Note: the PDK is modified. The flow below ran on ASAP7 with modified .lib files, in which the cells' delays, pin capacitances and power were randomly rescaled. The results are therefore not those of the original ASAP7. The other PDK files (.lef, .gds, wire RC) are unchanged.

$ cat src/rtl/udp_table_sched.sv
// -----------------------------------------------------------------------------
// udp_table_sched
//   Shares one programmable UDP truth-table evaluator among NREQ requesters.
//   Requests are granted round-robin. The granted input vector is looked up in
//   a 2**NIN-entry table of 3-valued outputs (2'b00=0, 2'b01=1, 2'b1x=x). The
//   result is returned tagged with the requester id. The table is written
//   through a config port, which is only open while the block is idle.
//
// Optional feature macro: UDP_TBL_DEFAULT_INV_EN
//   defined     : reset loads an inverter on input 0 (entry i = {1'b0, ~i[0]})
//   not defined : reset loads every entry with x (2'b10)
//
// Ports
//   clk, rst      rising-edge clock, synchronous active-high reset
//   req_valid     per-requester lookup request
//   req_in        input vectors, requester k at [k*NIN +: NIN]
//   req_ready     one-hot accept, combinational in IDLE (taken when valid&ready)
//   rsp_valid     response available (held until rsp_ready)
//   rsp_ready     consumer accepts response
//   rsp_id        requester id of the response
//   rsp_out       looked-up table value
//   cfg_we        table write strobe
//   cfg_addr      table entry index
//   cfg_data      entry value
//   cfg_ready     write accepted this cycle when cfg_we & cfg_ready
// -----------------------------------------------------------------------------
module udp_table_sched #(
  parameter int NREQ = 4,
  parameter int NIN  = 2,
  parameter int IDW  = 2
) (
  input  logic                  clk,
  input  logic                  rst,
  input  logic [NREQ-1:0]       req_valid,
  input  logic [NREQ*NIN-1:0]   req_in,
  output logic [NREQ-1:0]       req_ready,
  output logic                  rsp_valid,
  input  logic                  rsp_ready,
  output logic [IDW-1:0]        rsp_id,
  output logic [1:0]            rsp_out,
  input  logic                  cfg_we,
  input  logic [NIN-1:0]        cfg_addr,
  input  logic [1:0]            cfg_data,
  output logic                  cfg_ready
);

  localparam int DEPTH = 2 ** NIN;

  typedef enum logic [1:0] {
    ST_IDLE = 2'b00,
    ST_LOOK = 2'b01,
    ST_RESP = 2'b10
  } state_e;

  state_e          state_q, state_d;
  logic [IDW-1:0]  rr_q, rr_d;
  logic [IDW-1:0]  id_q, id_d;
  logic [NIN-1:0]  in_q, in_d;
  logic            rsp_valid_q, rsp_valid_d;
  logic [IDW-1:0]  rsp_id_q, rsp_id_d;
  logic [1:0]      rsp_out_q, rsp_out_d;
  logic            cfg_ready_q, cfg_ready_d;
  logic [1:0]      tbl_q [DEPTH];
  logic [1:0]      tbl_d [DEPTH];

  logic            grant_found_s;
  logic [IDW-1:0]  grant_idx_s;
  logic [NREQ-1:0] req_ready_s;
  int              cand_s;

  // Round-robin successor of a requester id, wrapping NREQ-1 -> 0.
  function automatic logic [IDW-1:0] next_id(input logic [IDW-1:0] id);
    if (id == IDW'(NREQ - 1)) begin
      return {IDW{1'b0}};
    end else begin
      return id + IDW'(1);
    end
  endfunction

  // Round-robin search: first valid requester at or after the rr pointer.
  always_comb begin
    grant_found_s = 1'b0;
    grant_idx_s   = {IDW{1'b0}};
    cand_s        = 0;
    for (int k = 0; k < NREQ; k++) begin
      cand_s = int'(rr_q) + k;
      if (cand_s >= NREQ) begin
        cand_s = cand_s - NREQ;
      end else begin
        cand_s = cand_s;
      end
      if (!grant_found_s && req_valid[cand_s]) begin
        grant_found_s = 1'b1;
        grant_idx_s   = IDW'(cand_s);
      end else begin
        grant_found_s = grant_found_s;
      end
    end
  end

  // One-hot accept only in IDLE and only when no config write claims the cycle.
  always_comb begin
    req_ready_s = {NREQ{1'b0}};
    if ((state_q == ST_IDLE) && !cfg_we && grant_found_s) begin
      for (int i = 0; i < NREQ; i++) begin
        req_ready_s[i] = (IDW'(i) == grant_idx_s);
      end
    end else begin
      req_ready_s = {NREQ{1'b0}};
    end
  end

  // Next-state and datapath logic for the IDLE -> LOOK -> RESP sequence.
  always_comb begin
    state_d     = state_q;
    rr_d        = rr_q;
    id_d        = id_q;
    in_d        = in_q;
    rsp_valid_d = rsp_valid_q;
    rsp_id_d    = rsp_id_q;
    rsp_out_d   = rsp_out_q;
    tbl_d       = tbl_q;
    case (state_q)
      ST_IDLE: begin
        if (cfg_we) begin
          // Config wins over requests; the request is served next idle cycle.
          tbl_d[cfg_addr] = cfg_data;
        end else if (grant_found_s) begin
          id_d    = grant_idx_s;
          in_d    = req_in[int'(grant_idx_s)*NIN +: NIN];
          state_d = ST_LOOK;
        end else begin
          state_d = ST_IDLE;
        end
      end
      ST_LOOK: begin
        rsp_out_d   = tbl_q[in_q];
        rsp_id_d    = id_q;
        rsp_valid_d = 1'b1;
        state_d     = ST_RESP;
      end
      ST_RESP: begin
        if (rsp_ready) begin
          rsp_valid_d = 1'b0;
          rr_d        = next_id(id_q);
          state_d     = ST_IDLE;
        end else begin
          state_d = ST_RESP;
        end
      end
      default: begin
        state_d = ST_IDLE;
      end
    endcase
    // Config port is open exactly while the block sits in IDLE.
    cfg_ready_d = (state_d == ST_IDLE);
  end

  // State, response and table registers; reset also reinitialises the table.
  always_ff @(posedge clk) begin
    if (rst) begin
      state_q     <= ST_IDLE;
      rr_q        <= {IDW{1'b0}};
      id_q        <= {IDW{1'b0}};
      in_q        <= {NIN{1'b0}};
      rsp_valid_q <= 1'b0;
      rsp_id_q    <= {IDW{1'b0}};
      rsp_out_q   <= 2'b10;
      cfg_ready_q <= 1'b1;
      for (int i = 0; i < DEPTH; i++) begin
`ifdef UDP_TBL_DEFAULT_INV_EN
        tbl_q[i] <= {1'b0, ~i[0]};
`else
        tbl_q[i] <= 2'b10;
`endif
      end
    end else begin
      state_q     <= state_d;
      rr_q        <= rr_d;
      id_q        <= id_d;
      in_q        <= in_d;
      rsp_valid_q <= rsp_valid_d;
      rsp_id_q    <= rsp_id_d;
      rsp_out_q   <= rsp_out_d;
      cfg_ready_q <= cfg_ready_d;
      for (int i = 0; i < DEPTH; i++) begin
        tbl_q[i] <= tbl_d[i];
      end
    end
  end

  assign req_ready = req_ready_s;
  assign rsp_valid = rsp_valid_q;
  assign rsp_id    = rsp_id_q;
  assign rsp_out   = rsp_out_q;
  assign cfg_ready = cfg_ready_q;

endmodule

$ cat config.mk
export PLATFORM = asap7
export DESIGN_NAME = udp_table_sched
export DESIGN_NICKNAME = d
export VERILOG_FILES = /design/src/rtl/udp_table_sched.sv
export SDC_FILE = /design/constraint.sdc
export NUM_CORES = 1
export LEC_CHECK = 0
export ABC_CLOCK_PERIOD_IN_PS = 313
export BC_NLDM_LIB_FILES = /design/modified/asap7sc7p5t_AO_RVT_FF_nldm_211120.lib /design/modified/asap7sc7p5t_INVBUF_RVT_FF_nldm_220122.lib /design/modified/asap7sc7p5t_OA_RVT_FF_nldm_211120.lib /design/modified/asap7sc7p5t_SIMPLE_RVT_FF_nldm_211120.lib /design/modified/asap7sc7p5t_SEQ_RVT_FF_nldm_220123.lib
export BUFFER_PORTS_ARGS = -buffer_cell BUFx3_ASAP7_75t_R
export CAP_MARGIN = 0
export CORE_MARGIN = 1
export CORE_UTILIZATION = 49
export CORNER = BC
export CTS_CLUSTER_SIZE = 8
export DETAILED_ROUTE_END_ITERATION = 8
export GPL_TIMING_DRIVEN = 0
export PLACE_DENSITY = 0.77
export SLEW_MARGIN = 0
export SYNTH_ARGS = -nofsm -noshare
export SYNTH_HDL_FRONTEND = slang
export SYNTH_SLANG_ARGS = --single-unit
$ cat constraint.sdc
# times in ps, capacitances in fF
create_clock -name clk -period 313 [get_ports clk]
set_input_delay 93.9 -clock clk [delete_from_list [all_inputs] [get_ports clk]]
set_output_delay 93.9 -clock clk [all_outputs]
set_load 2 [all_outputs]
$ cat asap7_excerpts/config.mk
# Some lines of asap7/config.mk
# A value set with ?= is a default, which the design's own settings replace.
export DONT_USE_CELLS          = *x1p*_ASAP7* *xp*_ASAP7*
export DONT_USE_CELLS          += SDF* ICG*
export IO_PLACER_H             ?= M4
export IO_PLACER_V             ?= M5
export PLACE_DENSITY ?= 0.60
export MIN_ROUTING_LAYER       ?= M2
export MIN_CLK_ROUTING_LAYER   ?= M4
export MAX_ROUTING_LAYER       ?= M7
$ cat asap7_excerpts/tech.lef
# Some lines of asap7/lef/asap7_tech_1x_201209.lef
LAYER M1
  TYPE ROUTING ;
  DIRECTION VERTICAL ;
  PITCH 0.036 ;
  WIDTH 0.018 ;
END M1
LAYER M2
  TYPE ROUTING ;
  DIRECTION HORIZONTAL ;
  WIDTH 0.018 ;
  PITCH 0.045 0.036 ;
END M2
LAYER M3
  TYPE ROUTING ;
  DIRECTION VERTICAL ;
  PITCH 0.036 ;
  WIDTH 0.018 ;
END M3
LAYER M4
  TYPE ROUTING ;
  DIRECTION HORIZONTAL ;
  PITCH 0.048 ;
  WIDTH 0.024 ;
END M4
LAYER M5
  TYPE ROUTING ;
  DIRECTION VERTICAL ;
  PITCH 0.048 ;
  WIDTH 0.024 ;
END M5
LAYER M6
  TYPE ROUTING ;
  DIRECTION HORIZONTAL ;
  PITCH 0.064 ;
  WIDTH 0.032 ;
END M6
LAYER M7
  TYPE ROUTING ;
  DIRECTION VERTICAL ;
  PITCH 0.064 ;
  WIDTH 0.032 ;
  TYPE ROUTING ;
  DIRECTION VERTICAL ;
END M7
# Some lines of asap7/lef/asap7sc7p5t_28_R_1x_220121a.lef
SITE asap7sc7p5t
  CLASS CORE ;
  SIZE 0.054 BY 0.270 ;
END asap7sc7p5t
$ cat asap7_excerpts/setRC.tcl
# Some lines of asap7/setRC.tcl
# kohm/um and fF/um, for estimates until the routed wires are extracted.
set_layer_rc -layer M2 -resistance 4.62311E-02 -capacitance 1.84542E-01
set_layer_rc -layer M3 -resistance 3.63251E-02 -capacitance 1.53955E-01
set_layer_rc -layer M4 -resistance 2.03083E-02 -capacitance 1.89434E-01
set_layer_rc -layer M5 -resistance 1.93005E-02 -capacitance 1.71593E-01
set_layer_rc -layer M6 -resistance 1.18619E-02 -capacitance 1.76146E-01
set_layer_rc -layer M7 -resistance 1.25311E-02 -capacitance 1.47030E-01
set_wire_rc -signal -resistance 3.23151E-02 -capacitance 1.73323E-01
set_wire_rc -clock -resistance 5.13971E-02 -capacitance 1.44549E-01
$ cat asap7_excerpts/modified/cells.lib
/* modified .lib (not the original values) */
/* Excerpt of the modified library that the flow read. Cells: for some kinds of gate, the type with
   the most instances after synthesis of the first run. Some cells of the worst setup path after
   layout of the first run are included. Some of that path's arcs have their delay table, with only
   the index points near the path's slews and loads. Further tables are examples, with their first
   few index points only. Units and nominal conditions, the same in each file, are given once.
   Everything else is left out. */
/* /design/modified/asap7sc7p5t_AO_RVT_FF_nldm_211120.lib (modified) */
library (asap7sc7p5t_AO_RVT_FF_nldm_211120) {
  delay_model : table_lookup;
  capacitive_load_unit (1,ff);
  leakage_power_unit : "1pW";
  time_unit : "1ps";
  voltage_unit : "1V";
  nom_voltage : 0.77;
  lu_table_template (delay_template_7x7_x1) {
    variable_1 : input_net_transition;
    variable_2 : total_output_net_capacitance;
  }
  power_lut_template (power_template_7x7_x1) {
    variable_1 : input_transition_time;
    variable_2 : total_output_net_capacitance;
  }
  cell (AO21x1_ASAP7_75t_R) {
    area : 0.08748;
    leakage_power () {
      value : 57.4106;
    }
    pin (Y) {
      direction : output;
      function : "(A1 * A2) + (B)";
      max_capacitance : 46.08;
      internal_power () {
        related_pin : "B";
        when : "(!A1 * !A2)";
        rise_power (power_template_7x7_x1) {
          index_1 ("5, 10, 20");
          index_2 ("0.72, 1.44, 2.88");
          values ( \
            "0.114598, 0.119989, 0.124665", \
            "0.109095, 0.113532, 0.118371", \
            "0.105874, 0.109895, 0.115006" \
          );
        }
      }
    }
    pin (A1) {
      direction : input;
      capacitance : 0.601408;
      rise_capacitance : 0.601408;
      fall_capacitance : 0.593249;
    }
    pin (A2) {
      direction : input;
      capacitance : 0.615148;
      rise_capacitance : 0.615148;
      fall_capacitance : 0.614981;
    }
    pin (B) {
      direction : input;
      capacitance : 0.615429;
      rise_capacitance : 0.608013;
      fall_capacitance : 0.615429;
    }
  }
  cell (AO21x2_ASAP7_75t_R) {
    area : 0.10206;
    pin (Y) {
      direction : output;
      function : "(A1 * A2) + (B)";
      max_capacitance : 92.16;
      timing () {
        related_pin : "A1";
        timing_sense : positive_unate;
        timing_type : combinational;
        cell_rise (delay_template_7x7_x1) {
          index_1 ("20, 40");
          index_2 ("1.44, 2.88");
          values ( \
            "24.006, 27.441", \
            "27.4837, 30.9788" \
          );
        }
      }
    }
    pin (A1) {
      direction : input;
      capacitance : 0.601046;
      rise_capacitance : 0.601046;
      fall_capacitance : 0.59452;
    }
    pin (A2) {
      direction : input;
      capacitance : 0.616491;
      rise_capacitance : 0.616418;
      fall_capacitance : 0.616491;
    }
    pin (B) {
      direction : input;
      capacitance : 0.616737;
      rise_capacitance : 0.609758;
      fall_capacitance : 0.616737;
    }
  }
}
/* /design/modified/asap7sc7p5t_INVBUF_RVT_FF_nldm_220122.lib (modified) */
library (asap7sc7p5t_INVBUF_RVT_FF_nldm_211120) {
  lu_table_template (delay_template_7x7_x1) {
    variable_1 : input_net_transition;
    variable_2 : total_output_net_capacitance;
  }
  cell (BUFx2_ASAP7_75t_R) {
    area : 0.0729;
    leakage_power () {
      value : 40.0102;
    }
    pin (Y) {
      direction : output;
      function : "A";
      max_capacitance : 92.16;
    }
    pin (A) {
      direction : input;
      capacitance : 0.796318;
      rise_capacitance : 0.796318;
      fall_capacitance : 0.795854;
    }
  }
  cell (BUFx3_ASAP7_75t_R) {
    area : 0.08748;
    pin (Y) {
      direction : output;
      function : "A";
      max_capacitance : 92.16;
      timing () {
        related_pin : "A";
        timing_sense : positive_unate;
        timing_type : combinational;
        cell_rise (delay_template_7x7_x1) {
          index_1 ("10, 20");
          index_2 ("1.44, 2.88");
          values ( \
            "19.2979, 21.7231", \
            "23.2635, 25.7177" \
          );
        }
      }
    }
    pin (A) {
      direction : input;
      capacitance : 0.957048;
      rise_capacitance : 0.956845;
      fall_capacitance : 0.957048;
    }
  }
  cell (INVx1_ASAP7_75t_R) {
    area : 0.04374;
    leakage_power () {
      value : 30.6592;
    }
    pin (Y) {
      direction : output;
      function : "!A";
      max_capacitance : 46.08;
      timing () {
        related_pin : "A";
        timing_sense : negative_unate;
        timing_type : combinational;
        cell_rise (delay_template_7x7_x1) {
          index_1 ("20, 40, 80, 160");
          index_2 ("0.72, 1.44, 2.88");
          values ( \
            "9.7287, 12.9412, 18.0032", \
            "12.9725, 17.2325, 24.0136", \
            "17.436, 23.285, 32.3243", \
            "23.9376, 31.7019, 43.7457" \
          );
        }
      }
    }
    pin (A) {
      direction : input;
      capacitance : 0.888831;
      rise_capacitance : 0.888781;
      fall_capacitance : 0.888831;
    }
  }
}
/* /design/modified/asap7sc7p5t_OA_RVT_FF_nldm_211120.lib (modified) */
library (asap7sc7p5t_OA_RVT_FF_nldm_211120) {
  lu_table_template (delay_template_7x7_x1) {
    variable_1 : input_net_transition;
    variable_2 : total_output_net_capacitance;
  }
  power_lut_template (power_template_7x7_x1) {
    variable_1 : input_transition_time;
    variable_2 : total_output_net_capacitance;
  }
  cell (OA211x2_ASAP7_75t_R) {
    area : 0.11664;
    leakage_power () {
      value : 72.5142;
    }
    pin (Y) {
      direction : output;
      function : "(A1 * B * C) + (A2 * B * C)";
      max_capacitance : 92.16;
      timing () {
        related_pin : "A1";
        timing_sense : positive_unate;
        timing_type : combinational;
        cell_rise (delay_template_7x7_x1) {
          index_1 ("5, 10");
          index_2 ("1.44, 2.88, 5.76");
          values ( \
            "29.8129, 34.255, 41.5917", \
            "31.9992, 36.294, 43.6659" \
          );
        }
      }
      internal_power () {
        related_pin : "C";
        when : "(!A1 * A2 * B)";
        rise_power (power_template_7x7_x1) {
          index_1 ("5, 10");
          index_2 ("1.44, 2.88");
          values ( \
            "0.200753, 0.206001", \
            "0.198891, 0.203962" \
          );
        }
      }
    }
    pin (A1) {
      direction : input;
      capacitance : 0.546578;
      rise_capacitance : 0.542005;
      fall_capacitance : 0.546578;
    }
    pin (A2) {
      direction : input;
      capacitance : 0.576123;
      rise_capacitance : 0.575768;
      fall_capacitance : 0.576123;
    }
    pin (B) {
      direction : input;
      capacitance : 0.441387;
      rise_capacitance : 0.441387;
      fall_capacitance : 0.434594;
    }
    pin (C) {
      direction : input;
      capacitance : 0.451734;
      rise_capacitance : 0.451734;
      fall_capacitance : 0.443533;
    }
  }
}
/* /design/modified/asap7sc7p5t_SIMPLE_RVT_FF_nldm_211120.lib (modified) */
library (asap7sc7p5t_SIMPLE_RVT_FF_nldm_250407) {
  lu_table_template (delay_template_7x7) {
    variable_1 : input_net_transition;
    variable_2 : total_output_net_capacitance;
  }
  cell (AND2x2_ASAP7_75t_R) {
    area : 0.08748;
    cell_leakage_power : 52.092;
    leakage_power () {
      value : 52.092;
    }
    pin (Y) {
      direction : output;
      function : "(A * B)";
      max_capacitance : 92.16;
    }
    pin (A) {
      direction : input;
      capacitance : 0.559872;
      rise_capacitance : 0.559872;
      fall_capacitance : 0.548694;
    }
    pin (B) {
      direction : input;
      capacitance : 0.571241;
      rise_capacitance : 0.570378;
      fall_capacitance : 0.571241;
    }
  }
  cell (AND3x1_ASAP7_75t_R) {
    area : 0.08748;
    pin (Y) {
      direction : output;
      function : "(A * B * C)";
      max_capacitance : 46.08;
      timing () {
        related_pin : "B";
        timing_sense : positive_unate;
        timing_type : combinational;
        cell_rise (delay_template_7x7) {
          index_1 ("20, 40");
          index_2 ("0.72, 1.44");
          values ( \
            "21.9288, 24.8536", \
            "24.953, 27.9568" \
          );
        }
      }
    }
    pin (A) {
      direction : input;
      capacitance : 0.646789;
      rise_capacitance : 0.645898;
      fall_capacitance : 0.646789;
    }
    pin (B) {
      direction : input;
      capacitance : 0.606323;
      rise_capacitance : 0.606323;
      fall_capacitance : 0.595263;
    }
    pin (C) {
      direction : input;
      capacitance : 0.638963;
      rise_capacitance : 0.638963;
      fall_capacitance : 0.627143;
    }
  }
  cell (NAND2x1_ASAP7_75t_R) {
    area : 0.08748;
    cell_leakage_power : 56.2276;
    leakage_power () {
      value : 56.2276;
    }
    pin (Y) {
      direction : output;
      function : "(!A) + (!B)";
      max_capacitance : 46.08;
      timing () {
        related_pin : "A";
        timing_sense : negative_unate;
        timing_type : combinational;
        cell_rise (delay_template_7x7) {
          index_1 ("5, 10, 20");
          index_2 ("0.72, 1.44");
          values ( \
            "9.61613, 12.0989", \
            "11.6485, 14.1462", \
            "15.2449, 18.2167" \
          );
        }
      }
    }
    pin (A) {
      direction : input;
      capacitance : 1.07898;
      rise_capacitance : 1.07898;
      fall_capacitance : 1.04531;
    }
    pin (B) {
      direction : input;
      capacitance : 1.08055;
      rise_capacitance : 1.07894;
      fall_capacitance : 1.08055;
    }
  }
  cell (NOR2x1_ASAP7_75t_R) {
    area : 0.08748;
    cell_leakage_power : 22.9365;
    leakage_power () {
      value : 22.9365;
    }
    pin (Y) {
      direction : output;
      function : "(!A * !B)";
      max_capacitance : 46.08;
      timing () {
        related_pin : "A";
        timing_sense : negative_unate;
        timing_type : combinational;
        cell_rise (delay_template_7x7) {
          index_1 ("5, 10");
          index_2 ("0.72, 1.44, 2.88");
          values ( \
            "7.55087, 9.65316, 13.765", \
            "8.90717, 11.0766, 15.2089" \
          );
        }
      }
    }
    pin (A) {
      direction : input;
      capacitance : 1.35091;
      rise_capacitance : 1.30541;
      fall_capacitance : 1.35091;
    }
    pin (B) {
      direction : input;
      capacitance : 1.3692;
      rise_capacitance : 1.3692;
      fall_capacitance : 1.36677;
    }
  }
  cell (OR3x1_ASAP7_75t_R) {
    area : 0.08748;
    cell_leakage_power : 67.7102;
    leakage_power () {
      value : 67.7102;
    }
    pin (Y) {
      direction : output;
      function : "(A) + (B) + (C)";
      max_capacitance : 46.08;
      timing () {
        related_pin : "A";
        timing_sense : positive_unate;
        timing_type : combinational;
        cell_rise (delay_template_7x7) {
          index_1 ("5, 10, 20");
          index_2 ("0.72, 1.44");
          values ( \
            "11.1838, 13.514", \
            "12.7593, 15.0924", \
            "14.9112, 17.278" \
          );
        }
      }
    }
    pin (A) {
      direction : input;
      capacitance : 0.987079;
      rise_capacitance : 0.987079;
      fall_capacitance : 0.985225;
    }
    pin (B) {
      direction : input;
      capacitance : 0.925912;
      rise_capacitance : 0.908205;
      fall_capacitance : 0.925912;
    }
    pin (C) {
      direction : input;
      capacitance : 0.975865;
      rise_capacitance : 0.956076;
      fall_capacitance : 0.975865;
    }
  }
  cell (XOR2x2_ASAP7_75t_R) {
    area : 0.16038;
    cell_leakage_power : 102.518;
    leakage_power () {
      value : 102.518;
    }
    pin (Y) {
      direction : output;
      function : "(A * !B) + (!A * B)";
      max_capacitance : 92.16;
      timing () {
        related_pin : "A";
        timing_sense : non_unate;
        timing_type : combinational;
        cell_rise (delay_template_7x7) {
          index_1 ("5, 10");
          index_2 ("1.44, 2.88");
          values ( \
            "26.7568, 29.7514", \
            "28.4565, 31.4558" \
          );
        }
      }
    }
    pin (A) {
      direction : input;
      capacitance : 1.45391;
      rise_capacitance : 1.34133;
      fall_capacitance : 1.45391;
    }
    pin (B) {
      direction : input;
      capacitance : 1.57934;
      rise_capacitance : 1.57934;
      fall_capacitance : 1.56979;
    }
  }
}
/* /design/modified/asap7sc7p5t_SEQ_RVT_FF_nldm_220123.lib (modified) */
library (asap7sc7p5t_SEQ_RVT_FF_nldm_220123) {
  lu_table_template (delay_template_7x7) {
    variable_1 : input_net_transition;
    variable_2 : total_output_net_capacitance;
  }
  power_lut_template (passive_power_template_7x1) {
    variable_1 : input_transition_time;
  }
  cell (DFFHQNx1_ASAP7_75t_R) {
    area : 0.2916;
    leakage_power () {
      value : 132.614;
    }
    pin (QN) {
      direction : output;
      function : "IQN";
      max_capacitance : 46.08;
    }
    pin (CLK) {
      direction : input;
      capacitance : 0.704713;
      rise_capacitance : 0.698556;
      fall_capacitance : 0.704713;
      internal_power () {
        when : "(!D * !QN)";
        fall_power (passive_power_template_7x1) {
          index_1 ("5, 10");
          values ( \
            "0.532855, 0.528554" \
          );
        }
      }
    }
    pin (D) {
      direction : input;
      capacitance : 0.838823;
      rise_capacitance : 0.838823;
      fall_capacitance : 0.835996;
    }
    ff (IQN,IQNN) {
      clocked_on : "CLK";
      next_state : "!D";
    }
  }
  cell (DFFHQNx2_ASAP7_75t_R) {
    area : 0.30618;
    pin (QN) {
      direction : output;
      function : "IQN";
      max_capacitance : 92.16;
      timing () {
        related_pin : "CLK";
        timing_sense : non_unate;
        timing_type : rising_edge;
        cell_fall (delay_template_7x7) {
          index_1 ("40, 80");
          index_2 ("1.44, 2.88, 5.76");
          values ( \
            "82.8063, 89.823, 101.036", \
            "91.7008, 98.7247, 109.954" \
          );
        }
      }
    }
    pin (CLK) {
      direction : input;
      capacitance : 0.704645;
      rise_capacitance : 0.69851;
      fall_capacitance : 0.704645;
    }
    pin (D) {
      direction : input;
      capacitance : 0.839097;
      rise_capacitance : 0.839097;
      fall_capacitance : 0.836233;
    }
    ff (IQN,IQNN) {
      clocked_on : "CLK";
      next_state : "!D";
    }
  }
}
# results with the modified .lib
==> Yosys cells after proc, flatten, opt, wreduce, memory -nomap -nowiden <==
Index checks and enable logic that the tools add are counted.
{ "totals": {"reg_bits": 22, "in_bits": 20, "out_inout_bits": 10, "word_cells": 98} }
{ "classes": {"addsub": 8, "magnitude_cmp": 11, "eq_ne": 7, "shift": 1, "n_mux": 38, "bitwise_logic": 3, "n_reduce_logical": 18} }
{ "op_table": {"columns": ["operator", "count"], "rows": [
  ["32-bit by 4-bit less-than comparator with 1-bit output (second input constant)", 4],
  ["32-bit 2-to-1 mux", 4],
  ["2-bit 2-to-1 mux", 10],
  ["3-bit greater-or-equal comparator (second input constant)", 5],
  ["1-bit 2-to-1 mux", 14],
  ["3-bit by 3-bit subtractor with 4-bit output (second input constant)", 3],
  ["1-bit binary-select mux with 2-bit select", 4],
  ["8-bit bitwise mux", 1],
  ["8-bit by 4-bit indexed part select with 2-bit output", 1],
  ["2-bit by 2-bit adder with 3-bit output (second input constant)", 2],
  ["1-bit logical AND", 6],
  ["2-bit zero test", 3],
  ["2-bit NOT with 3-bit output", 2],
  ["2-bit one-hot mux with 3 select lines", 1],
  ["2-bit AND reduction", 3],
  ["2-bit binary-select mux with 2-bit select", 1],
  ["2-bit demux with 2-bit select", 1],
  ["2-bit == test (first input constant)", 2],
  ["2-bit == test (second input constant)", 2],
  ["1-bit zero test", 4],
  ["4-bit 2-to-1 mux", 1],
  ["2-bit by 3-bit subtractor with 4-bit output (second input constant)", 1],
  ["2-bit by 1-bit adder with 3-bit output (second input constant)", 1],
  ["2-bit by 3-bit greater-or-equal comparator with 1-bit output (second input constant)", 1],
  ["other kinds (9)", 9]
]} }

==> Depth between registers and ports, before layout <==
Gate-level depths: netlist of the first run.
{ "logic_depth": {"depth_word": 19, "ltp_mapped": 6, "depth_no_buf": 6} }

==> Least setup slack after synthesis of the first run <==
OpenSTA, ideal clock, no wires.
{ "synth_timing": {"path_kind": "input to output", "from": "input req_valid[0]", "to": "output req_ready[0]", "t_arrival_ps": 221.1, "required_ps": 219.1, "setup_slack_ps": -2.0, "stages": 5, "n_path_buf": 0, "cell_sequence": "AND2x2 > AO21x2 > AOI211x1 > INVx1 > AND3x1"} }
{ "synth_between": {"elab_chain_cells": 15, "elab_cells_between_ends": 29, "classes_between": "21 x mux; 8 x reduce/logical"} }
{ "synth_lines": {"columns": ["element", "line_no", "rtl"], "rows": [
  ["start: declaration", "34", "input logic [NREQ-1:0] req_valid,"],
  ["1-bit binary-select mux with 2-bit select", "92", "if (!grant_found_s && req_valid[cand_s]) begin"],
  ["1-bit 2-to-1 mux (not written as such) (2 in a row)", "92", null],
  ["1-bit 2-to-1 mux", "92", null],
  ["1-bit zero test", "92", null],
  ["1-bit logical AND", "92", null],
  ["1-bit 2-to-1 mux", "92", null],
  ["1-bit zero test", "92", null],
  ["1-bit logical AND", "92", null],
  ["1-bit 2-to-1 mux", "92", null],
  ["1-bit zero test", "92", null],
  ["1-bit logical AND", "92", null],
  ["2-bit 2-to-1 mux / 1-bit 2-to-1 mux (equally long branches)", "92", null],
  ["2-bit zero test / 1-bit logical AND (equally long branches)", "106, 104", null],
  ["4-bit 2-to-1 mux *", "104", "if ((state_q == ST_IDLE) && !cfg_we && grant_found_s) begin"],
  ["end: declaration", "36", "output logic [NREQ-1:0] req_ready,"]
]} }
Every way passes the cells marked *; elsewhere a longest branch is shown, timed or not. The select of a mux whose other input is x is not followed.

==> Worst setup path after layout of the first run <==
{ "layout_timing": {"from": "register rr_q[1]", "to": "output req_ready[2]"} }
{ "layout_between": {"elab_chain_cells": 17, "elab_cells_between_ends": 44, "classes_between": "7 x add/sub; 4 x order compare; 1 x eq/ne; 25 x mux; 7 x reduce/logical"} }
{ "layout_lines": {"columns": ["element", "line_no", "rtl"], "rows": [
  ["start: declaration", "56", "logic [IDW-1:0] rr_q, rr_d;"],
  ["start signal: assignment", "163", "rr_q <= {IDW{1'b0}};"],
  ["start signal: assignment", "179", "rr_q <= rr_d;"],
  ["branches (longest 16 deep; another with 3-bit by 3-bit subtractor with 4-bit output)", null, null],
  ["4-bit 2-to-1 mux *", "104", null]
]} }
Every way passes the cells marked *. The select of a mux whose other input is x is not followed.

==> Cells and area after synthesis of the first run, for the excerpt's cell types <==
{ "synth_cells_by_type": {"columns": ["cell_type", "count", "area_um2"], "rows": [
  ["INVx1", 26, 1.137],
  ["DFFHQNx1", 22, 6.415],
  ["AO21x1", 19, 1.662],
  ["OA211x2", 16, 1.866],
  ["NAND2x1", 14, 1.225],
  ["AND2x2", 9, 0.787],
  ["AND3x1", 7, 0.612],
  ["OR3x1", 7, 0.612],
  ["NOR2x1", 4, 0.350],
  ["BUFx2", 3, 0.219],
  ["XOR2x2", 1, 0.160],
  ["AO21x2", 1, 0.102],
  ["types not in the excerpt (9)", 20, 2.114],
  ["all cells", 149, 17.263]
]} }

==> Worst setup path after layout of the first run, arc by arc <==
With extracted wires. A load is pins plus wire; the timer also models wire resistance, so a delay can differ from the table's value at that load.
{ "layout_launch": {"path_kind": "register to output", "launch_clock_arrival_ps": 61.7} }
{ "layout_arcs": {"columns": ["cell_type", "pins", "edges", "input_wire_delay_ps", "input_slew_ps", "load_cap_fF", "cell_delay_ps"], "rows": [
  ["DFFHQNx2", "CLK->QN", "rise->fall", 0.0, 54.5, 5.23, 101.9],
  ["INVx1", "A->Y", "fall->rise", 0.5, 48.5, 1.33, 17.8],
  ["AO21x2", "A1->Y", "rise->rise", 0.0, 21.5, 1.81, 25.1],
  ["AOI211x1", "A2->Y", "rise->fall", 0.1, 13.3, 6.15, 48.6],
  ["INVx1", "A->Y", "fall->rise", 1.0, 95.1, 2.11, 29.3],
  ["AND3x1", "B->Y", "rise->rise", 0.1, 36.7, 1.04, 25.7],
  ["BUFx3", "A->Y", "rise->rise", 0.1, 12.8, 2.12, 21.5]
]} }
{ "layout_path_end": {"t_arrival_ps": 333.7, "required_ps": 219.1, "setup_slack_ps": -114.6} }

# results with the modified .lib
==> qor.yml, run 1 <==
setup_path:
  worst-setup-path-type: "reg -> out"
  r2r_slack_ps: 18
  worstPathArrival_ps: 334
  crit-reg2reg-launch: "rr_q[1]$_SDFFE_PP0P_"
  timing.rr.end: "in_q[0]$_SDFFE_PP0P_"
  end_kind: "output pin"
  worstPathMaxFanout: 8
  cp-endpoint: "req_ready[2]"
  cp-start-kind: "register"
  critPathLaunch: "rr_q[1]$_SDFFE_PP0P_"
  reg2reg_depth: 6
  crit_required_ps: 219
run:
  maxCapViolations: 0
status:
  outcome: "finished, violations left"
  violations: "setup timing"
die:
  io_pins: 30
  die_area_um2: 63.0
  rows: 21
  core_area_um2: 33.4
  die_y_um: 7.94
  start_util_pct: 51.7
  die_x_um: 7.94
placement:
  postPlaceCellArea_um2: 21.0
  dpl.hpwl_um: 262
  place_congestion: 0.481
  post-place-ws_ps: -54.0
  numPortBuffers: 29
routing:
  m2_length_um: 130
  wl_m3_um: 144
  drc: 0
  vias: 1377
  wirelength_um: 325
  drt_iter0_markers: 11
  detail_route.wl_per_cell_um: 1.44
  via_per_inst: 6.09
  firstDrtPassIters: 3
  wl_m4_um: 35
  drtAntennaViolNets: 0
timing:
  setup_ws_ps: -115
  rsz0062_at_grt: "true"
  post-route-min-period_ps: 428
  slew_viol_final: 0
  worst_pin_slew_ps: 95.1
  clock_skew_ps: 7.32
  setup_tns_ps: -426
  setup_viol: 4
  hold_viol: 0
  max_freq_mhz: 2340
  relSlewSlack_pct: 70.3
  min_period_over_period_pct: 137
yosys:
  synth_fp_nets: 169
  yosysWarnings: 1
  synth-seq-area-share_pct: 37.2
  synth_seq_cells: 22
  synthCells: 149
  ys_types: 21
  netlist_area_um2: 17.3
  syn-mean-instance-area_um2: 0.116
clock_network:
  cts_root_buf: "BUFx2"
  cts_tree: "built"
  numClockSinks: 22
  cts_max_level: 1
  cts_buffers: 3
  cts_buffer_depth: 2
  clk_pin_slew_worst_paths_ps: 55
  clkLatencyLatePin_ps: 62
layout:
  fillers: 190
  antennaDiodeCount: 0
  most-common-layout-cells: "BUFx3 (31), INVx1 (26), DFFHQNx1 (21), AO21x1 (19), OA211x2 (16)"
  fin_util_pct: 64.4
  final_nets: 205
  stdcell_area_um2: 21.5
  drive_above_1_share_pct: 43.5
  final_common_cell: "BUFx3"
  area_growth_syn_to_layout_pct: 24.6
power:
  p_per_area_mw_per_mm2: 9810
  peakVddDrop_mv: 7.30
  power_uw: 211
  p_leak_nw: 10.0
global_route:
  overflow: 0
  grt_usage_pct: 6.94
  m2_usage_pct: 15.6
  grt_pass1_wl_um: 548
  grt_pass1_vias: 1333
  grt-busiest-layer: "M2"
  use_m4_pct: 3.79
  grt_max_degree: 14
  use_m3_pct: 12.8
worst_hold_path:
  hold_class: "in -> reg"
==> repair_timing <==
item | in CTS | in global routing
hold buffers | 0 | 0
setup buffers | 1 | 1
pin swaps | 2 | 1
gates resized for setup | 1 | 0
setup endpoints to repair | 4 | 4
==> layer usage <==
| layer | vias to the layer above | part of all wire (%) |
|---|---|---|
| M7 | - | 0 |
| M1 | 575 | - |
| M4 | 15 | 11 |
| M5 | 0 | 4.6 |
| M3 | 71 | 44 |
| M6 | 0 | 0 |
| M2 | 716 | 40 |
==> logic make-up (layout without fill, tap and decap cells) <==
| group | after synthesis | count (layout) | synth area share, % |
|---|---|---|---|
| flops | 22 | 22 | 37.2 |
| compound gates | 45 | 45 | 26.9 |
| simple gates | 52 | 52 | 27.1 |
| xor+xnor | 1 | 1 | 0.929 |
| buf+inv | 29 | 64 | 7.85 |
==> registers in the layout, indices dropped and copies added (netlist names) <==
register   flops
cfg_ready      1
id_q           2
in_q           2
rr_q           2
rsp_id         2
rsp_out        2
rsp_valid      1
state_q        2
tbl_q          8
==> stage by stage <==
| stage | hold WS (ps) | instances |
|---|---|---|
| floorplan | 76.7 | 149 |
| global placement | 78.6 | 220 |
| detailed placement | 79.2 | 220 |
| CTS | 42.7 | 225 |
| global route | 41.7 | 226 |
| finish | 43.1 | 226 |
==> cell type report <==
| type | count | area, um2 | area share, % |
|---|---|---|---|
| buffer | 3 | 0.219 | 1.02 |
| clock buffer | 3 | 0.219 | 1.02 |
| clock inverter | 1 | 0.0729 | 0.339 |
| inverter | 26 | 1.14 | 5.29 |
| multi-input combinational | 98 | 9.49 | 44.1 |
| sequential | 22 | 6.43 | 29.9 |
| tap | 42 | 1.22 | 5.69 |
| timing repair buffer | 31 | 2.71 | 12.6 |
==> Yosys cell counts (all sizes together) <==
cell | instances | area share, %
AND2 | 9 | 4.6
OA211 | 16 | 11
OR3 | 9 | 4.7
OAI21 | 1 | 0.68
INV | 26 | 6.6
AOI211 | 1 | 1.0
BUF | 3 | 1.3
AND4 | 4 | 2.5
OR2 | 4 | 2.0
AO21 | 20 | 10
OR4 | 1 | 0.59
AND3 | 7 | 3.5
NAND2 | 14 | 7.1
AOI21 | 1 | 0.68
NOR2 | 4 | 2.0
OA21 | 6 | 3.5
XOR2 | 1 | 0.93
DFFHQN | 22 | 37
==> report_power, final <==
part | switching [mW] | leakage (nW) | total (mW) | internal (mW)
clock network | 0.0440 | 0.106 | 0.0582 | 0.0142
registers | 0.00511 | 3.02 | 0.0896 | 0.0845
logic | 0.0316 | 6.89 | 0.0632 | 0.0316
total | 0.0807 | 10.0 | 0.211 | 0.130
==> worst min-delay path by stage <==
stage / startpoint / to / cells past startpoint
finish: rst / state_q[1]$_SDFF_PP0_ / 2
global route: rst / state_q[1]$_SDFF_PP0_ / 2
CTS: rst / state_q[1]$_SDFF_PP0_ / 2
detailed placement: tbl_q[3]$_SDFFE_PP1P_ / tbl_q[3]$_SDFFE_PP1P_ / 2
global placement: tbl_q[3]$_SDFFE_PP1P_ / tbl_q[3]$_SDFFE_PP1P_ / 2
floorplan: tbl_q[7]$_SDFFE_PP1P_ / tbl_q[7]$_SDFFE_PP1P_ / 2
==> critical path, stage by stage, from the launching register on <==
cell and delay (ps):
DFFHQNx2 102, INVx1 18, AO21x2 25, AOI211x1 49, INVx1 29, AND3x1 26
BUFx3 22
Note: power is estimated with default switching activity, not from simulation.
==> run 2: changes to the inputs <==
--- a/config.mk
+++ b/config.mk
@@ -10,12 +10,14 @@
 export BUFFER_PORTS_ARGS = -buffer_cell BUFx3_ASAP7_75t_R
 export CAP_MARGIN = 0
 export CORE_MARGIN = 1
-export CORE_UTILIZATION = 49
+export CORE_UTILIZATION = 51
 export CORNER = BC
+export CTS_BUF_LIST = BUFx8_ASAP7_75t_R
 export CTS_CLUSTER_SIZE = 8
 export DETAILED_ROUTE_END_ITERATION = 8
 export GPL_TIMING_DRIVEN = 0
-export PLACE_DENSITY = 0.77
+export PLACE_DENSITY = 0.8
+export SETUP_SLACK_MARGIN = 2.0
 export SLEW_MARGIN = 0
 export SYNTH_ARGS = -nofsm -noshare
 export SYNTH_HDL_FRONTEND = slang
# results with the modified .lib
==> qor.yml, run 2 (synthesized netlist as in run 1, its figures left out) <==
status:
  outcome: "finished, violations left"
  violations: "setup timing"
layout:
  largest_reg_flops: 8
  antennaDiodeCount: 0
  drive_above_1_share_pct: 45.8
  final_common_cell: "BUFx3"
  most-common-layout-cells: "BUFx3 (36), INVx1 (26), DFFHQNx1 (20), AO21x1 (19), OA211x2 (16)"
  final_nets: 211
  max_flop_register: "tbl_q"
  fillers: 169
  area_growth_syn_to_layout_pct: 30.7
  stdcell_area_um2: 22.6
setup_path:
  crit_required_ps: 219
  reg2reg_depth: 8
  path_cells: "INVx1, AO21x2, AOI211x1, INVx1, AND3x1, BUFx3"
  cp_common_cell: "INVx1"
  crit_family: "flip-flops"
  crit-reg2reg-launch: "rr_q[1]$_SDFFE_PP0P_"
  crit_buf_inv: 3
  worstPathMaxFanout: 5
  critPathLaunch: "rr_q[1]$_SDFFE_PP0P_"
  cp-start-kind: "register"
  end_kind: "output pin"
  crit_path_max_incr_delay_ps: 91
  r2r_slack_ps: -2
  timing.rr.end: "in_q[0]$_SDFFE_PP0P_"
  worst-setup-path-type: "reg -> out"
  worstPathArrival_ps: 302
  cpMaxStageDelayCell: "DFFHQNx2"
timing:
  setup_tns_ps: -309
  post-route-min-period_ps: 396
  setup_ws_ps: -82.8
  setup_viol: 5
  min_period_over_period_pct: 126
  slew_viol_final: 0
  worst_pin_slew_ps: 70.8
  max_freq_mhz: 2530
  rsz0062_at_grt: "true"
  hold_viol: 0
  relSlewSlack_pct: 77.9
  clock_skew_ps: 1.56
worst_hold_path:
  holdPathStages: 2
  hold_end: "state_q[1]$_SDFF_PP0_"
  hold_class: "in -> reg"
  holdCritStartpoint: "rst"
die:
  rows: 21
  die_x_um: 7.82
  core_area_um2: 32.8
  start_util_pct: 52.7
  io_pins: 30
  die_area_um2: 61.1
  die_y_um: 7.82
routing:
  drt_iter0_markers: 17
  firstDrtPassIters: 3
  via_per_inst: 5.81
  detail_route.wl_per_cell_um: 1.39
  wirelength_um: 323
  drtAntennaViolNets: 0
  vias: 1348
  drc: 0
clock_network:
  cts_buffer_depth: 2
  cts_max_level: 1
  cts_root_buf: "BUFx8"
  clkLatencyLatePin_ps: 53
  cts_tree: "built"
  cts_buffers: 3
  clk_pin_slew_worst_paths_ps: 20
  hold_buffers: 0
  numClockSinks: 22
power:
  peakVddDrop_mv: 8.05
  p_leak_nw: 10.6
  p_per_area_mw_per_mm2: 11300
global_route:
  grt_pass1_vias: 1277
  overflow: 0
  grt_usage_pct: 6.66
  grt_pass1_wl_um: 520
  grt_max_degree: 13
placement:
  place_congestion: 0.494
  numPortBuffers: 29
  postPlaceCellArea_um2: 21.0
  dpl.hpwl_um: 249
run:
  maxCapViolations: 0
## run 2: worst max path at each step
stage,endpoint,slack (ps),cells past startpoint
2_1_floorplan,req_ready[0],-2,5
3_3_place_gp,req_ready[0],-54,7
3_5_place_dp,req_ready[2],-56,7
4_1_cts,req_ready[2],-85,6
5_1_grt,req_ready[0],-94,6
6_report,req_ready[2],-83,6
## run 2: timing repair
item	CTS	global route
setup buffers	2	6
endpoints found under the setup margin	4	4
gates resized for setup	2	2
pin swaps	2	7
## run 2: stage by stage
| stage | hold slack, ps | std cells | total power [mW] | setup slack, ps | util, % |
|---|---|---|---|---|---|
| after detailed placement | 79.3 | 220 | 0.154 | -55.9 | 64.2 |
| after global placement | 78.9 | 220 | 0.153 | -54.3 | 64.2 |
| after global routing | 60.9 | 232 | 0.261 | -93.9 | 68.9 |
| after floorplan | 76.7 | 149 | 0.135 | -2.00 | - |
| after CTS | 60.7 | 226 | 0.251 | -85.4 | 66.9 |
| final | 61.5 | 232 | 0.254 | -82.8 | 68.9 |
## run 2: layer usage
| metal | routed length (um) | up-vias | global-route usage (%) |
|---|---|---|---|
| M5 | 9 | 0 | 2.16 |
| M2 | 128 | 682 | 14.9 |
| M1 | - | 587 | - |
| M4 | 34 | 11 | 2.57 |
| M6 | 0 | 0 | 0 |
| M7 | 0 | - | 0 |
| M3 | 150 | 68 | 13.1 |
## run 2: final cells by class
cell class / count / area (um2) / share of cell area (%)
buffer: 3 / 0.219 / 0.969
tap: 42 / 1.22 / 5.43
inverter: 26 / 1.14 / 5.04
sequential: 22 / 6.44 / 28.6
multi-input combinational: 98 / 9.55 / 42.3
timing repair buffer: 37 / 3.30 / 14.6
clock buffer: 4 / 0.700 / 3.10
## run 2: power breakdown
group          internal [mW]  leakage [nW]  switching, mW  total [mW]
sequential            0.0837          3.05        0.00477      0.0885
clock                 0.0550         0.280         0.0429      0.0979
combinational         0.0348          7.23         0.0330      0.0678
total                  0.173          10.6         0.0807       0.254
==> run 3: changes to the inputs <==
--- a/config.mk
+++ b/config.mk
@@ -5,18 +5,20 @@
 export SDC_FILE = /design/constraint.sdc
 export NUM_CORES = 1
 export LEC_CHECK = 0
+export ABC_AREA = 1
 export ABC_CLOCK_PERIOD_IN_PS = 313
 export BC_NLDM_LIB_FILES = /design/modified/asap7sc7p5t_AO_RVT_FF_nldm_211120.lib /design/modified/asap7sc7p5t_INVBUF_RVT_FF_nldm_220122.lib /design/modified/asap7sc7p5t_OA_RVT_FF_nldm_211120.lib /design/modified/asap7sc7p5t_SIMPLE_RVT_FF_nldm_211120.lib /design/modified/asap7sc7p5t_SEQ_RVT_FF_nldm_220123.lib
 export BUFFER_PORTS_ARGS = -buffer_cell BUFx3_ASAP7_75t_R
 export CAP_MARGIN = 0
 export CORE_MARGIN = 1
-export CORE_UTILIZATION = 51
+export CORE_UTILIZATION = 52
 export CORNER = BC
 export CTS_BUF_LIST = BUFx8_ASAP7_75t_R
+export CTS_CLUSTER_DIAMETER = 40
 export CTS_CLUSTER_SIZE = 8
 export DETAILED_ROUTE_END_ITERATION = 8
 export GPL_TIMING_DRIVEN = 0
-export PLACE_DENSITY = 0.8
+export PLACE_DENSITY = 0.79
 export SETUP_SLACK_MARGIN = 2.0
 export SLEW_MARGIN = 0
 export SYNTH_ARGS = -nofsm -noshare
# results with the modified .lib
==> qor.yml, run 3 <==
status:
  outcome: "finished, violations left"
  violations: "setup timing"
setup_path:
  crit_family: "simple AND/OR/NAND/NOR gates"
  worst-setup-path-type: "reg -> out"
  critPathLaunch: "rr_q[0]$_SDFFE_PP0P_"
  crit_buf_inv: 4
  end_kind: "output pin"
  timing.rr.end: "in_q[1]$_SDFFE_PP0P_"
  cp-start-kind: "register"
  cp_common_cell: "NAND2x2"
  reg2reg_depth: 15
  r2r_slack_ps: -71
  cpMaxStageDelayCell: "DFFHQNx1"
  worstPathArrival_ps: 359
  path_depth: 13
  crit_required_ps: 219
  path_cells: "BUFx6f, INVx8, NAND2x2, NAND2x2, INVx2, NAND2x2, NOR2x2, NAND2x2, NAND2x2, AND2x4, NAND2x2, NOR2x1, BUFx3"
  cp-endpoint: "req_ready[3]"
  crit_path_max_incr_delay_ps: 72
  crit-reg2reg-launch: "rr_q[0]$_SDFFE_PP0P_"
  worstPathMaxFanout: 7
timing:
  min_period_over_period_pct: 145
  clock_skew_ps: 2.24
  setup_viol: 7
  max_freq_mhz: 2210
  rsz0062_at_grt: "true"
  hold_viol: 0
  slew_viol_final: 0
  setup_ws_ps: -140
  worst_pin_slew_ps: 95.2
  relSlewSlack_pct: 70.2
  post-route-min-period_ps: 453
yosys:
  async_flop_share_pct: 0
  synth-seq-area-share_pct: 29.8
  synthCells: 180
  synth_fp_nets: 200
  synthFlopType: "DFFHQNx1"
  synth_most_common_cell: "INVx1"
  synth_area_leaders: "DFFHQNx1 (30%), NAND2x2 (8.8%), NAND2x1 (8.1%), NOR2x1 (8.1%), INVx1 (5.9%)"
  netlist.area_leader.share_pct: 29.8
  synth_common_cells: "INVx1 (29), DFFHQNx1 (22), NAND2x1 (20), NOR2x1 (20), AO21x1 (14)"
  synth_largest_area_cell: "DFFHQNx1"
  netlist_area_um2: 21.5
  yosysWarnings: 1
  synth_seq_cells: 22
  syn-mean-instance-area_um2: 0.120
  ys_types: 27
layout:
  max_flop_register: "tbl_q"
  largest_reg_flops: 8
  antennaDiodeCount: 0
  final_common_cell: "BUFx3"
  stdcell_area_um2: 27.8
  fin_util_pct: 70.3
  regArea_um2: 6.42
  multi_input_comb_area_um2: 13.8
  drive_above_1_share_pct: 43.3
  area_growth_syn_to_layout_pct: 29.1
  most-common-layout-cells: "BUFx3 (37), INVx1 (29), DFFHQNx1 (22), NOR2x1 (18), NAND2x2 (17)"
  fillers: 207
  final_nets: 245
global_route:
  grt_usage_pct: 7.26
  grt_pass1_wl_um: 644
  grt_max_degree: 13
  grt-busiest-layer: "M2"
  use_m3_pct: 14.5
  use_m4_pct: 3.06
  grt_pass1_vias: 1510
  overflow: 0
  m2_usage_pct: 15.1
die:
  start_util_pct: 54.4
  die_y_um: 8.44
  core_area_um2: 39.6
  rows: 23
  io_pins: 30
  die_area_um2: 71.1
  die_x_um: 8.44
power:
  pwr-share-comb_pct: 37.4
  peakVddDrop_mv: 4.29
  p_per_area_mw_per_mm2: 11100
  intPower_uw: 193
  swShare_pct: 37.2
  p_clk_share_pct: 32.2
  p_seq_share_pct: 30.3
  power_switching_uw: 115
  p_leak_nw: 12.8
routing:
  m2_length_um: 145
  wl_m4_um: 35
  drt_iter0_markers: 32
  vias: 1538
  drc: 0
  via_per_inst: 5.70
  firstDrtPassIters: 2
  detail_route.wl_per_cell_um: 1.41
  drtAntennaViolNets: 0
  wl_m3_um: 182
  wirelength_um: 380
clock_network:
  clkLatencyLatePin_ps: 54
  hold_buffers: 0
  cts_root_buf: "BUFx8"
  numClockSinks: 22
  clk_pin_slew_worst_paths_ps: 21
  cts_tree: "built"
  cts_buffer_depth: 2
  cts_buffers: 3
  cts_max_level: 1
placement:
  numPortBuffers: 28
  dpl.hpwl_um: 304
  place_congestion: 0.497
  postPlaceCellArea_um2: 25.6
  post-place-ws_ps: -85.1
run:
  maxCapViolations: 0
worst_hold_path:
  hold_class: "in -> reg"
==> run 3: cell count changes after synthesis, moves of 5 or more <==
cell | before | now
NAND2x2 | 0 | 13
AO21x1 | 19 | 14
OR3x1 | 7 | 1
NOR2x1 | 4 | 20
NAND2x1 | 14 | 20
AOI21x1 | 1 | 10
OA211x2 | 16 | 7
==> run 3: worst register-to-register path, stage delays in order, from the launching register on <==
cell	delay, ps
DFFHQNx1	72
BUFx6f	38
INVx8	16
NAND2x2	12
NAND2x2	16
NAND2x2	16
NAND2x2	19
AOI21x1	20
NAND2x2	27
AND2x4	25
BUFx3	23
BUFx6f	18
BUFx4f	20
NOR2x1	9
OR3x1	26
OAI21x1	11
==> run 3: cells by family after synthesis <==
family          synth area share [%]
xor+xnor                        2.23
flops                           29.8
simple gates                    37.0
compound gates                  22.1
buf+inv                         8.87
==> run 3: per-stage QoR <==
stage               hold WS, ps  total power [mW]  TNS (ps)  std cells
detailed placement         71.1             0.197      -362        254
floorplan                  68.1             0.176      -176        180
global placement           70.0             0.196      -342        254
finish                     61.4             0.308      -675        270
global route               61.4             0.318      -758        270
CTS                        61.2             0.301      -621        264
==> run 3: routing by layer <==
layer / part of all wire (%) / vias to the layer above
M7: 0 / -
M6: 0 / 0
M5: 4.2 / 0
M4: 9.2 / 14
M3: 48 / 70
M2: 38 / 787
M1: - / 667
==> run 3: how the worst min path moves through the flow <==
stage	start	to	slack, ps	cells after the start
finish	rst	in_q[0]$_SDFFE_PP0P_	61	2
global route	req_in[3]	in_q[1]$_SDFFE_PP0P_	61	4
CTS	rst	in_q[0]$_SDFFE_PP0P_	61	2
detailed placement	rsp_out[0]$_SDFFE_PP0P_	rsp_out[0]$_SDFFE_PP0P_	71	1
global placement	rsp_out[0]$_SDFFE_PP0P_	rsp_out[0]$_SDFFE_PP0P_	70	1
floorplan	rsp_out[0]$_SDFFE_PP0P_	rsp_out[0]$_SDFFE_PP0P_	68	1
==> run 3: timing repair <==
action	4_1_cts	5_1_grt
endpoints found under the setup margin	7	7
hold endpoints to repair	0	0
pin swaps	13	13
setup buffers	6	6
resized for setup	4	5
==> run 3: area by class of cell <==
type                       instances  share of cell area (%)
tap                               46                    4.82
multi-input combinational        122                    49.6
buffer                             4                    1.31
timing repair buffer              40                    13.1
inverter                          32                    5.56
sequential                        22                    23.1
clock buffer                       4                    2.52
==> run 3: power by group through the flow <==
stage / combinational (mW) / sequential (mW) / clock, mW
finish: 0.115 / 0.0935 / 0.0994
global route: 0.120 / 0.0940 / 0.104
CTS: 0.107 / 0.0935 / 0.101
detailed placement: 0.101 / 0.0965 / 0
global placement: 0.0997 / 0.0964 / 0
floorplan: 0.0805 / 0.0956 / 0
